===== src/rtl/uart_cmd_sequencer_pkg.sv =====
// Shared definitions for the UART command sequencer.
// Holds the FSM state encoding, the abort-cause codes reported on o_err_code,
// the default frame-start marker and small helpers for parameter-derived widths.
package uart_cmd_pkg;

  // FSM state encoding (3 bits, also exported on the debug state output)
  localparam logic [2:0] ST_IDLE  = 3'd0;
  localparam logic [2:0] ST_ADDR  = 3'd1;
  localparam logic [2:0] ST_LEN   = 3'd2;
  localparam logic [2:0] ST_DATA  = 3'd3;
  localparam logic [2:0] ST_CHK   = 3'd4;
  localparam logic [2:0] ST_WRITE = 3'd5;

  // Abort causes
  localparam logic [1:0] ERR_NONE    = 2'b00;
  localparam logic [1:0] ERR_LEN     = 2'b01;
  localparam logic [1:0] ERR_TIMEOUT = 2'b10;
  localparam logic [1:0] ERR_CHK     = 2'b11;

  localparam logic [7:0] DEFAULT_SYNC_BYTE = 8'hA5;

  // Allowed inter-byte gap expressed in system clock cycles.
  function automatic int timeout_ticks(input int clk_rate, input int baud_rate,
                                       input int bits);
    return (clk_rate / baud_rate) * bits;
  endfunction

  // Index width needed to address a MAX_LEN-entry payload buffer (at least 1).
  function automatic int buf_idx_w(input int max_len);
    return (max_len > 1) ? $clog2(max_len) : 1;
  endfunction

endpackage


===== src/rtl/uart_cmd_sequencer_if.sv =====
// Register-bus write port driven by the command sequencer.
//   wr_en    : write request (valid)
//   wr_addr  : write address
//   wr_data  : write data
//   wr_ready : register port accepts the write this cycle
// Handshake: a word transfers on every rising clk edge where wr_en && wr_ready.
// While wr_en is high and wr_ready low, the master keeps wr_addr/wr_data stable
// and does not drop wr_en; the slave may raise wr_ready at any time.
interface uart_cmd_sequencer_if;
  logic       wr_en;
  logic [7:0] wr_addr;
  logic [7:0] wr_data;
  logic       wr_ready;

  modport master (output wr_en, output wr_addr, output wr_data, input wr_ready);
  modport slave  (input wr_en, input wr_addr, input wr_data, output wr_ready);
endinterface


===== src/rtl/uart_cmd_sequencer_cmd_payload_buf.sv =====
// Payload buffer: MAX_LEN x 8-bit register file.
//   clk   : system clock
//   we    : write enable (synchronous write of wdata at idx)
//   idx   : shared read/write index
//   wdata : byte to store
//   rdata : byte at idx (asynchronous read)
// Contents are not reset; the sequencer only reads entries it has written.
module cmd_payload_buf
  import uart_cmd_pkg::*;
#(
  parameter int MAX_LEN = 16,
  parameter int IW      = buf_idx_w(MAX_LEN)
) (
  input  logic          clk,
  input  logic          we,
  input  logic [IW-1:0] idx,
  input  logic [7:0]    wdata,
  output logic [7:0]    rdata
);

  logic [7:0] mem [MAX_LEN];

  always_ff @(posedge clk) begin
    if (we) mem[idx] <= wdata;
  end

  assign rdata = mem[idx];

endmodule


===== src/rtl/uart_cmd_sequencer.sv =====
// UART command sequencer: parses SYNC, ADDR, LEN, DATA x LEN [, CHK] frames from
// the UART receiver byte stream, buffers the payload and replays it as
// sequential register writes (base+i, data[i]) over a valid/ready port.
// Ports:
//   clk, rst           : clock, asynchronous active-high reset
//   i_rx_data/_done    : received byte and its one-cycle strobe
//   i_rx_receiving     : receiver mid-byte, holds the inter-byte timeout at 0
//   wr                 : register write port (master side)
//   o_busy             : any state other than IDLE
//   o_frame_ok/_err    : one-cycle completion / abort pulses
//   o_err_code         : cause of the last abort (held until the next abort)
//   o_overrun          : a byte arrived during WRITE and was dropped
//   o_dbg_state        : current FSM state
// Optional feature macro: UART_CMD_CHECKSUM_EN adds a trailing CHK byte that must
// equal ADDR ^ LEN ^ DATA[0] ^ ... ^ DATA[LEN-1].
module uart_cmd_sequencer
  import uart_cmd_pkg::*;
#(
  parameter int         CLK_RATE     = 100_000_000,
  parameter int         BAUD_RATE    = 9_600,
  parameter int         MAX_LEN      = 16,
  parameter logic [7:0] SYNC_BYTE    = DEFAULT_SYNC_BYTE,
  parameter int         TIMEOUT_BITS = 20
) (
  input  logic                        clk,
  input  logic                        rst,
  input  logic [7:0]                  i_rx_data,
  input  logic                        i_rx_done,
  input  logic                        i_rx_receiving,
  uart_cmd_sequencer_if.master        wr,
  output logic                        o_busy,
  output logic                        o_frame_ok,
  output logic                        o_frame_err,
  output logic [1:0]                  o_err_code,
  output logic                        o_overrun,
  output logic [2:0]                  o_dbg_state
);

  localparam int TIMEOUT_TICKS = timeout_ticks(CLK_RATE, BAUD_RATE, TIMEOUT_BITS);
  localparam int TW = (TIMEOUT_TICKS > 1) ? $clog2(TIMEOUT_TICKS) : 1;
  localparam int IW = buf_idx_w(MAX_LEN);
  localparam logic [TW-1:0] TMO_LAST  = TW'(TIMEOUT_TICKS - 1);
  localparam logic [7:0]    MAX_LEN_B = 8'(MAX_LEN);

  logic [2:0]    state;
  logic [7:0]    base;
  logic [7:0]    len;
  logic [7:0]    idx;
  logic [TW-1:0] tmo_cnt;
  logic [7:0]    rd_data;
  logic          in_parse;
  logic          in_write;
  logic          tmo_hit;
  logic          last_idx;
`ifdef UART_CMD_CHECKSUM_EN
  logic [7:0]    chk_acc;
`endif

  assign in_parse = (state == ST_ADDR) || (state == ST_LEN) ||
                    (state == ST_DATA) || (state == ST_CHK);
  assign in_write = (state == ST_WRITE);
  assign last_idx = (idx == len - 8'd1);
  // Receiver activity also suppresses the abort, matching the counter hold.
  assign tmo_hit  = (tmo_cnt == TMO_LAST) && !i_rx_receiving;

  cmd_payload_buf #(.MAX_LEN(MAX_LEN), .IW(IW)) u_buf (
    .clk   (clk),
    .we    ((state == ST_DATA) && i_rx_done),
    .idx   (idx[IW-1:0]),
    .wdata (i_rx_data),
    .rdata (rd_data)
  );

  // Address/data are forced to 0 outside WRITE so idle outputs never expose
  // stale buffer contents.
  assign wr.wr_en     = in_write;
  assign wr.wr_addr   = in_write ? base + idx : 8'h00;
  assign wr.wr_data   = in_write ? rd_data : 8'h00;
  assign o_busy       = (state != ST_IDLE);
  assign o_dbg_state  = state;

  always_ff @(posedge clk or posedge rst) begin
    if (rst) begin
      state       <= ST_IDLE;
      base        <= 8'h00;
      len         <= 8'h00;
      idx         <= 8'h00;
      tmo_cnt     <= '0;
      o_frame_ok  <= 1'b0;
      o_frame_err <= 1'b0;
      o_err_code  <= ERR_NONE;
      o_overrun   <= 1'b0;
`ifdef UART_CMD_CHECKSUM_EN
      chk_acc     <= 8'h00;
`endif
    end else begin
      o_frame_ok  <= 1'b0;
      o_frame_err <= 1'b0;
      o_overrun   <= 1'b0;
      tmo_cnt     <= (in_parse && !i_rx_done && !i_rx_receiving) ? tmo_cnt + TW'(1) : '0;

      // A byte arriving on the timeout cycle takes priority over the abort.
      if (in_parse && !i_rx_done && tmo_hit) begin
        state       <= ST_IDLE;
        o_frame_err <= 1'b1;
        o_err_code  <= ERR_TIMEOUT;
      end else begin
        case (state)
          ST_IDLE: begin
`ifdef UART_CMD_CHECKSUM_EN
            chk_acc <= 8'h00;
`endif
            if (i_rx_done && (i_rx_data == SYNC_BYTE)) state <= ST_ADDR;
          end
          ST_ADDR: begin
            if (i_rx_done) begin
              base  <= i_rx_data;
`ifdef UART_CMD_CHECKSUM_EN
              chk_acc <= chk_acc ^ i_rx_data;
`endif
              state <= ST_LEN;
            end
          end
          ST_LEN: begin
            if (i_rx_done) begin
              if ((i_rx_data == 8'h00) || (i_rx_data > MAX_LEN_B)) begin
                state       <= ST_IDLE;
                o_frame_err <= 1'b1;
                o_err_code  <= ERR_LEN;
              end else begin
                len   <= i_rx_data;
                idx   <= 8'h00;
`ifdef UART_CMD_CHECKSUM_EN
                chk_acc <= chk_acc ^ i_rx_data;
`endif
                state <= ST_DATA;
              end
            end
          end
          ST_DATA: begin
            if (i_rx_done) begin
`ifdef UART_CMD_CHECKSUM_EN
              chk_acc <= chk_acc ^ i_rx_data;
`endif
              if (last_idx) begin
                idx <= 8'h00;
`ifdef UART_CMD_CHECKSUM_EN
                state <= ST_CHK;
`else
                state <= ST_WRITE;
`endif
              end else begin
                idx <= idx + 8'd1;
              end
            end
          end
`ifdef UART_CMD_CHECKSUM_EN
          ST_CHK: begin
            if (i_rx_done) begin
              if (i_rx_data == chk_acc) begin
                state <= ST_WRITE;
              end else begin
                state       <= ST_IDLE;
                o_frame_err <= 1'b1;
                o_err_code  <= ERR_CHK;
              end
            end
          end
`endif
          ST_WRITE: begin
            if (i_rx_done) o_overrun <= 1'b1;
            if (wr.wr_ready) begin
              if (last_idx) begin
                idx        <= 8'h00;
                state      <= ST_IDLE;
                o_frame_ok <= 1'b1;
              end else begin
                idx <= idx + 8'd1;
              end
            end
          end
          default: state <= ST_IDLE;
        endcase
      end
    end
  end

endmodule


===== src/flat_wrapper.sv =====
// flat-port wrapper written by rule: the top's interface ports become plain ports
module uart_cmd_sequencer_flat import uart_cmd_pkg::*;
#(
  parameter int         CLK_RATE     = 100_000_000,
  parameter int         BAUD_RATE    = 9_600,
  parameter int         MAX_LEN      = 16,
  parameter logic [7:0] SYNC_BYTE    = DEFAULT_SYNC_BYTE,
  parameter int         TIMEOUT_BITS = 20
)
  (clk, rst, i_rx_data, i_rx_done, i_rx_receiving, o_busy, o_frame_ok, o_frame_err, o_err_code, o_overrun, o_dbg_state, wr_wr_en, wr_wr_addr, wr_wr_data, wr_wr_ready);
  uart_cmd_sequencer_if wr_i ();
  input  logic clk;
  input  logic rst;
  input  logic [7:0] i_rx_data;
  input  logic i_rx_done;
  input  logic i_rx_receiving;
  output logic o_busy;
  output logic o_frame_ok;
  output logic o_frame_err;
  output logic [1:0] o_err_code;
  output logic o_overrun;
  output logic [2:0] o_dbg_state;
  output wire logic [$bits(wr_i.wr_en)-1:0] wr_wr_en;
  output wire logic [$bits(wr_i.wr_addr)-1:0] wr_wr_addr;
  output wire logic [$bits(wr_i.wr_data)-1:0] wr_wr_data;
  input wire logic [$bits(wr_i.wr_ready)-1:0] wr_wr_ready;
  assign wr_wr_en = wr_i.wr_en;
  assign wr_wr_addr = wr_i.wr_addr;
  assign wr_wr_data = wr_i.wr_data;
  assign wr_i.wr_ready = wr_wr_ready;
  uart_cmd_sequencer #(.CLK_RATE(CLK_RATE), .BAUD_RATE(BAUD_RATE), .MAX_LEN(MAX_LEN), .SYNC_BYTE(SYNC_BYTE), .TIMEOUT_BITS(TIMEOUT_BITS)) u_core (.clk(clk), .rst(rst), .i_rx_data(i_rx_data), .i_rx_done(i_rx_done), .i_rx_receiving(i_rx_receiving), .wr(wr_i), .o_busy(o_busy), .o_frame_ok(o_frame_ok), .o_frame_err(o_frame_err), .o_err_code(o_err_code), .o_overrun(o_overrun), .o_dbg_state(o_dbg_state));
endmodule

===== config.mk =====
export PLATFORM = ihp-sg13g2
export DESIGN_NAME = uart_cmd_sequencer_flat
export DESIGN_NICKNAME = d
export VERILOG_FILES = /design/src/rtl/uart_cmd_sequencer_pkg.sv /design/src/rtl/uart_cmd_sequencer_if.sv /design/src/rtl/uart_cmd_sequencer_cmd_payload_buf.sv /design/src/rtl/uart_cmd_sequencer.sv /design/src/flat_wrapper.sv
export SDC_FILE = /design/constraint.sdc
export NUM_CORES = 1
export LEC_CHECK = 0
export BUFFER_PORTS_ARGS = -buffer_cell sg13g2_buf_2
export CAP_MARGIN = 30
export CELL_PAD_IN_SITES_DETAIL_PLACEMENT = 1
export CELL_PAD_IN_SITES_GLOBAL_PLACEMENT = 2
export CORE_MARGIN = 24
export CORE_UTILIZATION = 45
export CTS_BUF_LIST = sg13g2_buf_8
export DETAILED_ROUTE_END_ITERATION = 10
export PLACE_DENSITY = 0.87
export SLEW_MARGIN = 40
export SYNTH_ARGS = -nofsm -noshare
export SYNTH_HDL_FRONTEND = slang
export SYNTH_SLANG_ARGS = --single-unit

===== constraint.sdc =====
create_clock -name clk -period 4 [get_ports clk]
set_clock_uncertainty 0.1 [all_clocks]
set_input_delay 0.2 -clock clk [delete_from_list [all_inputs] [get_ports clk]]
set_output_delay 0.2 -clock clk [all_outputs]
set_load 0.05 [all_outputs]

# After elaboration in Yosys (flattened, before gate mapping)
# Memory sizes are Yosys's and may differ from the RTL's.
# Cells that the tools add are included.
[op_classes] mux=36 n_addsub=4 bitwise=2 n_lt_le_gt_ge=1 eq_ne=19 reduce_logical=24
[ops] operator="two-way mux 8 bit" count=7
[ops] operator="two-way mux 3 bit" count=8
[ops] operator="one-hot mux 8 bit (3 select lines)" count=1
[ops] operator="adder 18 x 1 -> 18 bit (second input constant)" count=1
[ops] operator="equality test 18 bit (second input constant)" count=1
[ops] operator="two-way mux 18 bit" count=1
[ops] operator="!= test 3 bit (second input constant)" count=5
[ops] operator="one-hot mux 3 bit (5 select lines)" count=1
[ops] operator="two-way mux 1 bit" count=13
[ops] operator="two-way mux 2 bit" count=5
[ops] operator="adder 8 x 1 -> 8 bit (second input constant)" count=1
[ops] operator="adder 8 bit" count=1
[ops] operator="equality test 8 bit" count=1
[ops] operator="equality test 8 bit (second input constant)" count=1
[ops] operator="> comparator 8 x 5 -> 1 bit (second input constant)" count=1
[ops] operator="zero test 8 bit" count=1
[ops] operator="!= test 2 bit (second input constant)" count=4
[ops] operator="subtractor 8 x 1 -> 8 bit (second input constant)" count=1
[ops] operator="AND reduction 7 bit" count=1
[ops] operator="equality test 3 x 2 -> 1 bit (second input constant)" count=2
[ops] operator="equality test 3 bit (second input constant)" count=2
[ops] operator="logical AND 1 bit" count=6
[ops] operator="AND reduction 3 bit" count=2
[ops] operator="AND reduction 6 bit" count=1
[ops] operator="other kinds (10)" count=18
[word_totals] out_inout_bits=26 n_memories=1 in_bits=13 regBits=50 ram_bits=128
[mem_list] memory="u_core.u_buf.mem" words=16 word_bits=8 rd=1 rd_ports_with_merged_regs=0 wr=1 line_no="uart_cmd_sequencer_cmd_payload_buf.sv:21" source="logic [7:0] mem [MAX_LEN];"

# Longest topological paths before layout
# Gate-level depths: netlist of the first run.
[depth] depth_word=8 mapped_depth=11

# By module
# From an unflattened synthesis of the first run, not the netlist that was laid out.
[hier_totals] hier_cells=717 hier_area_um2=16258.1
[modules_own_cells] mod="cmd_payload_buf" instances=1 seq_area_each_um2=6270.6 cells_each=385 area_per_inst_um2=10905.8
[modules_own_cells] mod="uart_cmd_sequencer" instances=1 seq_area_each_um2=2449.4 cells_each=332 area_per_inst_um2=5352.4

# Worst setup path before layout of the first run
# Ideal clock, no wire load.
[synth_timing] path_type="register to output" start="register u_core.state[0], in the netlist u_core.o_dbg_state[0]" end="output wr_wr_data[0]" path_slack_ns=2.292 arrival_time_ns=1.408 path_buffers=3 t_required_ns=3.700 path_stages_with_launch=9 cell_sequence="dfrbpq_1 buf_2 inv_1 nor2_1 nand2_1 buf_1 inv_1 buf_1 and2_1"
[synth_between] elab_chain_cells=2
[synth_rtl] item="start, declared" line_no="uart_cmd_sequencer.sv:45" source="logic [2:0] state;"
[synth_rtl] item="start signal, assigned" line_no="uart_cmd_sequencer.sv:84" source="state <= ST_IDLE;"
[synth_rtl] item="start signal, assigned" line_no="uart_cmd_sequencer.sv:104" source="state <= ST_IDLE;"
[synth_rtl] item="start signal, assigned" line_no="uart_cmd_sequencer.sv:113" source="if (i_rx_done && (i_rx_data == SYNC_BYTE)) state <= ST_ADDR;"
[synth_rtl] item="equality test 3 bit" line_no="uart_cmd_sequencer.sv:61" source="assign in_write = (state == ST_WRITE);"
[synth_rtl] item="via wr_wr_en" line_no="flat_wrapper.sv:23" source="output wire logic [$bits(wr_i.wr_en)-1:0] wr_wr_en;"
[synth_rtl] item="two-way mux 8 bit" line_no="uart_cmd_sequencer.sv:78" source="assign wr.wr_data = in_write ? rd_data : 8'h00;"
[synth_rtl] item="end, declared" line_no="flat_wrapper.sv:25" source="output wire logic [$bits(wr_i.wr_data)-1:0] wr_wr_data;"
# The timed path passes the listed nets, and every way through them passes these cells.

# Final worst setup path of the first run
[layout_timing] start="register u_core.idx[0]" end="output wr_wr_data[2]"
[layout_between] elab_chain_cells=2
[layout_rtl] item="start, declared" line_no="uart_cmd_sequencer.sv:48" source="logic [7:0] idx;"
[layout_rtl] item="start signal, assigned" line_no="uart_cmd_sequencer.sv:153" source="idx <= idx + 8'd1;"
[layout_rtl] item="start signal, assigned" line_no="uart_cmd_sequencer.sv:178" source="idx <= idx + 8'd1;"
[layout_rtl] item="memory read (16 x 8 bit)"
[layout_rtl] item="two-way mux 8 bit" line_no="uart_cmd_sequencer.sv:78"
# No other way between the ends.

==> metrics.txt, run 1 <==
Final setup violation count=0; Sink Count=roughly 180; max cap viols=0; Hold Path Class=in -> reg; Post-CTS Hold Buffers=1; drt total wl=approximately 31000 um; Worst-path clk slew=about 30 ps; DRT Pass-1 Iters=4; Clock Tree Root=buf_8; total power=6.41 mW; sequential element share of the synthesized area=54.0%; Layout Utilization=52.7%; Setup TNS=0 ps; number of global-route vias before repair=6508; Compound-Gate Fraction of Synth Area=2.55%; area delta synth->final=14.4%; Yosys reg bits=178; worst-case clock buffer depth=3; drt wl/cell=33.4 um; simple-gate share of the synthesized area=10.1%; Hold WS=37.5 ps; Most used DFF post-synth=dfrbpq_1; Yosys top cell by area=dfrbpq_1; Tot GR Track Use=7.50%; Area contributors post-synth=dfrbpq_1 (54%), mux2_1 (16%), mux4_1 (9.4%), nor2_1 (2.7%), xnor2_1 (2.1%); Die ar.=56400 um2; required time of the critical path=between 3000 and 4000 ps; Final min period=2780 ps; # DRC=0; n_taps=0; Vias=5821; synth warn=1; crit path capture type=primary output; Syn Area/Cell=22.5 um2; largest family of logic cells by synthesized area=multiplexers; Hold Vio Cnt, Final=0; site row count=49; worst setup path class=reg -> out; Final ANT Viol Nets=0; CP Max Fanout=8; post-synthesis mux area share=25.7%; total gr overflow=0; CORE AREA=35000 um2; Nets=930; crit path DAT=2480 ps; Setup Buffers After CTS=0; initial antenna violation count=0; RSZ-0062 raised after global routing=no; FF-to-FF path depth=4; first-pass GRT wire length=47900 um; antenna fix cells=0; share of cells above drive strength 1=9.90%; Post-Syn Area=between 15000 and 20000 um2; Pleak=~1100 nW; I/O pin total=39; CTS buffer count=49; Final period util=69.4%; first-iteration detailed-routing DRC count=252; post-synth top area share=54.0%; Slew @ Worst Pin=789 ps; max-fanout violation count=1; Die X-Extent=~240 um; relative slew slack=68.5%; clock latency at the later pin of the worst-skew pair=approximately 300 ps; port bufs=38; Min-Delay Path Depth=2; Placer Congestion=0.485; fmax=360 MHz; failing checks=fanout limit; CTS H-Tree Depth=5; HPWL Detailed=~24000 um; status=complete, but fails checks; XOR/XNOR share of the synthesized area=3.24%; Startpoint Class=flop; initial cell density of the core=46.1%; Synth Instances=718; Pins Over Slew Limit=0; CTS tree=built; Die H=between 200 and 250 um; routed vias/inst=6.27; CTS resizes=0; synth unique cells=32; maximum vdd drop=8.25 mV; largest net degree at the start of global routing=17; PD cells=approximately 350 nW/um2
## worst paths after layout
kind,slack (ps),start,end
worst max-delay path,1220,u_core.idx[0]$_DFFE_PP0P_,wr_wr_data[2]
worst min-delay path,40,i_rx_data[2],u_core.u_buf.mem[8][2]$_DFFE_PP_
worst max register to register,1970,u_core.idx[0]$_DFFE_PP0P_,u_core.u_buf.mem[1][2]$_DFFE_PP_
worst min register to register,190,u_core.len[7]$_DFFE_PP0P_,u_core.len[7]$_DFFE_PP0P_
max in group asynchronous,2950,rst,u_core.tmo_cnt[2]$_DFF_PP0_
min in group asynchronous,130,rst,u_core.len[4]$_DFFE_PP0P_
## layout by cell type (no fill, tap or decap), types with 12 or more instances in the layout
cell type,Yosys,layout
and2_1,16,16
buf_1,45,52
buf_2,22,39
buf_8,0,49
dfrbpq_1,178,178
inv_1,19,33
mux2_1,145,145
mux4_1,40,40
nand2_1,30,30
nand2b_1,12,12
nand3_1,13,13
nor2_1,60,60
o21ai_1,20,20
tiehi,1,128
xnor2_1,23,23
xor2_1,13,13
## report_power, final
group | total (mW) | switching [mW] | internal [mW]
Sequential | 3.28 | 0.218 | 3.06
Combinational | 1.69 | 0.756 | 0.934
Clock | 1.44 | 0.534 | 0.907
Total | 6.41 | 1.51 | 4.90
## area by class of cell
class,count,area [um2]
inverters,19,103
repair buffers,92,748
flip-flops and latches,178,8720
clock inverters,14,76.2
tie cells,128,929
clock buffers,49,1160
fillers,2130,16600
multi-input cells,449,6730
## synth_stat cells (all sizes together), types with 5 or more instances
cell,number
nor4,6
dfrbpq,178
mux4,40
mux2,145
nand4,8
xnor2,23
nor2b,9
and2,16
nand3,13
a21oi,12
xor2,13
or2,7
nand2,30
a221oi,5
inv,19
o21ai,20
nor3,13
nand3b,6
nand2b,12
nor2,60
buf,71
## logic make-up after synthesis
| group | after synthesis |
|---|---|
| AND/OR/NAND/NOR | 187 |
| multiplexers | 185 |
| AO/OA/AOI/OAI | 41 |
| XOR/XNOR | 36 |
| flip-flops | 178 |
| buffers and inverters | 90 |
| other | 1 |
## sequential cells by signal, summed over array words and instances (netlist names)
register            flops
u_core.u_buf.mem      128
u_core.tmo_cnt         18
u_core.base             8
u_core.idx              8
u_core.len              8
u_core.o_dbg_state      3
u_core.o_err_code       2
u_core.o_frame_err      1
u_core.o_frame_ok       1
u_core.o_overrun        1
## per-stage QoR
stage | cells | setup slack (ps) | cell area, um2
after floorplan | 845 | 2290 | 17100
after global placement | 865 | 1630 | 17200
after detailed placement | 865 | 1520 | 17200
after CTS | 929 | 1200 | 18500
after global routing | 929 | 1090 | 18500
final | 929 | 1220 | 18500
## critical path, stage by stage, from the launching register on
cell and delay [ps]:
dfrbpq_1 250, buf_2 200, buf_1 300, buf_1 390
buf_1 310, mux4_1 300, mux4_1 190, and2_1 80
buf_2 140
## layer usage
metal | global-route usage (%) | vias to the layer above | routed length (um)
Metal1 | - | 2982 | -
Metal2 | 19.6 | 2793 | 17700
Metal4 | 0 | 0 | 260
Metal3 | 11.3 | 46 | 13100
Metal5 | 0 | - | 0
Power figures use the tool's default switching activity.
==> inputs of run 2 (changes only) <==
- clock period: 4 -> 2.7 ns (I/O delays scaled with it)
==> metrics.txt, run 2 (synthesis gave the netlist of run 1 again) <==
Tot GR Track Use=7.51% (+0.012 points); Final ANT Viol Nets=0 (unchanged); required time of the critical path=2470 ps (-1230 ps); commonest non-fill, non-tap cells in the layout=dfrbpq_1 (178), mux2_1 (145), tiehi (128); number of global-route vias before repair=6617 (+1.7%); Final period util=90.5%; CTS resizes=0 (unchanged); CTS buffer count=49 (unchanged); routed vias/inst=6.23 (-0.52%); first-pass GRT wire length=48300 um (+0.71%); clock latency at the later pin of the worst-skew pair=310 ps (about the same); CP Max Fanout=8 (unchanged); Pins Over Slew Limit=0 (unchanged); pre-CTS setup slack=573 ps (-950 ps); worst setup path class=reg -> out; Sink Count=178 (unchanged); total power=9.49 mW (+48%); antenna fix cells=0 (unchanged); failing checks=fanout limit; drt total wl=31000 um (about the same); max cap viols=0 (unchanged); DRT Pass-1 Iters=4 (unchanged); Die H=237 um (unchanged); status=complete, but fails checks; n_taps=0 (unchanged); max-fanout violation count=1 (unchanged); maximum vdd drop=5.63 mV (-32%); # DRC=0 (unchanged); Die X-Extent=237 um (unchanged); site row count=49 (unchanged); Worst-path clk slew=30 ps (about the same); port bufs=38 (unchanged); CTS H-Tree Depth=5 (unchanged); CTS tree=built; Internal Power=7.26 mW (+48%); relative slew slack=71.5% (+3.0 points); Combinational Power Share=26.3% (about the same); Hold WS=24.3 ps (-13.2 ps); largest net degree at the start of global routing=17 (unchanged); share of cells above drive strength 1=9.65% (-0.25 points); Sw Ratio=23.4% (-0.093 points); CORE AREA=35000 um2 (unchanged); Layout Utilization=53.2% (+0.47 points); sequential share of power=51.2% (about the same); commonest non-fill, non-tap cell in the layout=dfrbpq_1; fmax=approximately 400 MHz; PD cells=510 nW/um2 (+47%); initial antenna violation count=0 (unchanged); worst-case clock buffer depth=3 (unchanged); Die ar.=56400 um2 (unchanged); Clock Tree Root=buf_8; Startpoint Class=flop; Slew @ Worst Pin=715 ps (-74.2 ps); Placer Congestion=0.487 (+0.25%); first-iteration detailed-routing DRC count=283 (+12%); Final min period=2440 ps; Setup TNS=0 ps (unchanged); Vias=5878 (+0.98%); Nets=944 (+1.5%); Hold Path Class=in -> reg; Setup Buffers After CTS=0 (unchanged); area delta synth->final=15.4%; RSZ-0062 raised after global routing=no; Largest Register=u_core.u_buf.mem; Hold Vio Cnt, Final=0 (unchanged); drt wl/cell=32.9 um (-1.6%); Final setup violation count=0 (unchanged); initial cell density of the core=46.1% (unchanged); Largest register FFs=128 (unchanged); post-route setup slack=257 ps (-968 ps); Sw Pwr=2.22 mW (+47%); crit path capture type=primary output; I/O pin total=39 (unchanged); Clk pwr share=22.5% (about the same); crit path DAT=2210 ps (-270 ps); HPWL Detailed=23500 um (-0.44%); total gr overflow=0 (unchanged); largest registers=u_core.u_buf.mem x128, u_core.tmo_cnt x18; Pleak=1050 nW (-0.90%)
-- run 2: through the flow --
stage,cell area (um2),instances
2_1_floorplan,17100,845
3_3_place_gp,17300,872
3_5_place_dp,17300,872
4_1_cts,18600,942
5_1_grt,18600,943
6_report,18600,943
-- run 2: per-layer routing --
metal / up-vias / wire length [um] / global-route usage, %
Metal5: - / 0 / 0
Metal2: 2790 / 17400 / 19.3
Metal4: 0 / 426 / 0
Metal3: 72 / 13200 / 11.6
Metal1: 3016 / - / -
-- run 2: worst paths after layout --
check                      slack, ps                       from                               end  cells past startpoint
setup / recovery                 260  u_core.idx[0]$_DFFE_PP0P_                     wr_wr_data[5]                      7
hold / removal                    20               i_rx_data[6]  u_core.u_buf.mem[2][6]$_DFFE_PP_                      2
setup reg to reg                 720  u_core.len[1]$_DFFE_PP0P_         u_core.idx[7]$_DFFE_PP0P_                      8
hold reg to reg                  190  u_core.len[7]$_DFFE_PP0P_         u_core.len[7]$_DFFE_PP0P_                      1
max in group asynchronous       1670                        rst       u_core.tmo_cnt[1]$_DFF_PP0_                      5
min in group asynchronous         80                        rst        u_core.base[0]$_DFFE_PP0P_                      2
-- run 2: power by group through the flow --
stage	clock (mW)	sequential (mW)	combinational, mW
floorplan	0	4.78	2.04
global placement	0	4.87	2.38
detailed placement	0	4.90	2.47
CTS	2.16	4.87	2.50
global route	2.29	4.92	2.67
finish	2.13	4.86	2.49
-- run 2: timing repair --
action / 4_1_cts / 5_1_grt
endpoints found under the setup margin: 0 / 0
hold endpoints to repair: 26 / 1
hold buffers: 7 / 1
-- run 2: cell type report --
class	instances	area, um2
inverter	19	103
sequential	178	8720
clock buffer	49	1160
multi-input combinational	449	6730
clock inverter	14	76.2
fill	2124	16400
timing repair buffer	106	911
tie	128	929
-- run 2: critical path: stages (launching register included) --
cell,delay (ps)
dfrbpq_1,240
buf_1,190
buf_1,320
buf_1,390
mux4_1,340
mux4_1,200
and2_1,80
buf_2,140
==> inputs of run 3 (changes only) <==
- BUFFER_PORTS_ARGS: -buffer_cell sg13g2_buf_2 -> -buffer_cell sg13g2_buf_4
==> metrics.txt, run 3 (synthesis gave the netlist of run 1 again) <==
FILL cells=2093 (-1.5%); initial antenna violation count=0 (unchanged); Pins Over Slew Limit=0 (unchanged); DR top layer=Metal4; Metal3 Wirelength=13000 um (-1.5%); Slowest-stage cell, CP=buf_1; # DRC=0 (unchanged); Final ANT Viol Nets=0 (unchanged); worst setup path class=reg -> out; routed vias/inst=6.27 (+0.63%); CTS tree=built; crit path capture type=primary output; Most Frequent Cell on Critical Path=buf_1; CTS buffer count=49 (unchanged); largest net degree at the start of global routing=17 (unchanged); commonest non-fill, non-tap cells in the layout=dfrbpq_1 (178), mux2_1 (145), tiehi (128); RSZ-0062 raised after global routing=no; failing checks=fanout limit; Die H=237 um (unchanged); worst path bufs/invs=4 (unchanged); total gr overflow=0 (unchanged); share of cells above drive strength 1=9.77% (+0.12 points); Die X-Extent=237 um (unchanged); initial cell density of the core=46.1% (unchanged); Final min period=2440 ps (-5.16 ps); Final period util=90.3% (-0.19 points); Cell Chain, Critical Path=buf_1 -> buf_1 -> buf_1 -> mux4_1 -> mux4_1 -> and2_1 -> buf_4; Largest Register=u_core.u_buf.mem; Vias=5909 (+0.53%); I/O pin total=39 (unchanged); site row count=49 (unchanged); drt wl/cell=32.8 um (-0.47%); Worst-path clk slew=30 ps (about the same); CP max stage delay=390 ps (about the same); number of global-route vias before repair=6602 (-0.23%); Nets=943 (-0.11%); max cap viols=0 (unchanged); critical path's top delay family=buffers and inverters; commonest non-fill, non-tap cell in the layout=dfrbpq_1; Hold Vio Cnt, Final=0 (unchanged); antenna fix cells=0 (unchanged); maximum vdd drop=10.6 mV (+89%); status=complete, but fails checks; worst-case clock buffer depth=3 (unchanged); clock latency at the later pin of the worst-skew pair=300 ps (about the same); Placer Congestion=0.489 (+0.53%); Startpoint Class=flop; wl on Metal2=16900 um (-2.8%); HPWL Detailed=23300 um (-0.60%); first-pass GRT wire length=48300 um (unchanged); Final setup violation count=0 (unchanged); fmax=410 MHz (+0.21%); Metal4 Wirelength=936 um (+120%); CORE AREA=35000 um2 (unchanged); area delta synth->final=16.7%; Die ar.=56400 um2 (unchanged); drt total wl=30900 um (-0.58%); Largest register FFs=128 (unchanged); largest registers=u_core.u_buf.mem x128, u_core.tmo_cnt x18; DRT Pass-1 Iters=4 (unchanged); Hold Path Class=in -> async; Clock Tree Root=buf_8; Tot GR Track Use=7.48% (-0.029 points); n_taps=0 (unchanged); Slew @ Worst Pin=620 ps (-95.4 ps); crit path DAT=2200 ps (about the same); port bufs=38 (unchanged); relative slew slack=75.3% (+3.8 points); Hold WS=42.1 ps (+17.8 ps); Sink Count=178 (unchanged); first-iteration detailed-routing DRC count=250 (-12%); PD cells=506 nW/um2 (-0.66%); CP Max Fanout=8 (unchanged); CTS H-Tree Depth=5 (unchanged); max-fanout violation count=1 (unchanged); Setup Buffers After CTS=0 (unchanged); required time of the critical path=2470 ps (about the same); Setup TNS=0 ps (unchanged); Pleak=1050 nW (about the same)
run 3: cell count changes in the layout (fill, tap and decap cells not counted):
| cell | before | now |
|---|---|---|
| dlygate4sd3_1 | 8 | 9 |
| buf_2 | 38 | 1 |
| buf_1 | 60 | 57 |
| buf_4 | 0 | 38 |
run 3: repair_timing:
item                                   in CTS  in global routing
resized for setup                           0                  0
endpoints found under the hold margin      30                  0
hold buffers                                9                  0
run 3: power by group:
group	switching, mW	total, mW	internal [mW]
Clock	0.788	2.13	1.34
Sequential	0.325	4.86	4.53
Combinational	1.11	2.54	1.43
Total	2.23	9.53	7.30
run 3: area by class of cell:
class | instances | area [um2] | area share, %
Sequential cell | 178 | 8720 | 46.3
Clock inverter | 14 | 76.2 | 0.405
Timing Repair Buffer | 105 | 1120 | 5.95
Multi-Input combinational cell | 449 | 6730 | 35.7
Inverter | 19 | 103 | 0.549
Tie cell | 128 | 929 | 4.93
Clock buffer | 49 | 1160 | 6.14
run 3: path summary, 6_finish.rpt:
path	start	endpoint	slack [ps]	cells after the start
worst min-delay path	rst	u_core.o_dbg_state[1]$_DFFE_PP0P_	40	2
worst min register to register	u_core.len[7]$_DFFE_PP0P_	u_core.len[7]$_DFFE_PP0P_	180	1
worst max register to register	u_core.idx[0]$_DFFE_PP0P_	u_core.u_buf.mem[5][3]$_DFFE_PP_	700	5
min in group clk	i_rx_done	u_core.o_dbg_state[1]$_DFFE_PP0P_	50	4
max in group asynchronous	rst	u_core.tmo_cnt[8]$_DFF_PP0_	1690	5
worst max-delay path	u_core.idx[0]$_DFFE_PP0P_	wr_wr_data[1]	260	7
run 3: layer usage:
| metal | vias to the layer above | GRT usage, % |
|---|---|---|
| Metal3 | 105 | 11.5 |
| Metal2 | 2789 | 19.2 |
| Metal5 | - | 0 |
| Metal1 | 3015 | - |
| Metal4 | 0 | 0.0625 |
run 3: metrics by stage:
stage	instance area [um2]	instances	utilization [%]	total power, mW	worst slack, ps
after floorplan	17100	845	-	6.82	1020
after global placement	17500	870	49.8	7.32	703
after detailed placement	17500	870	49.8	7.42	588
after CTS	18800	942	53.8	9.58	256
after global routing	18800	942	53.8	9.92	112
final	18800	942	53.8	9.53	263
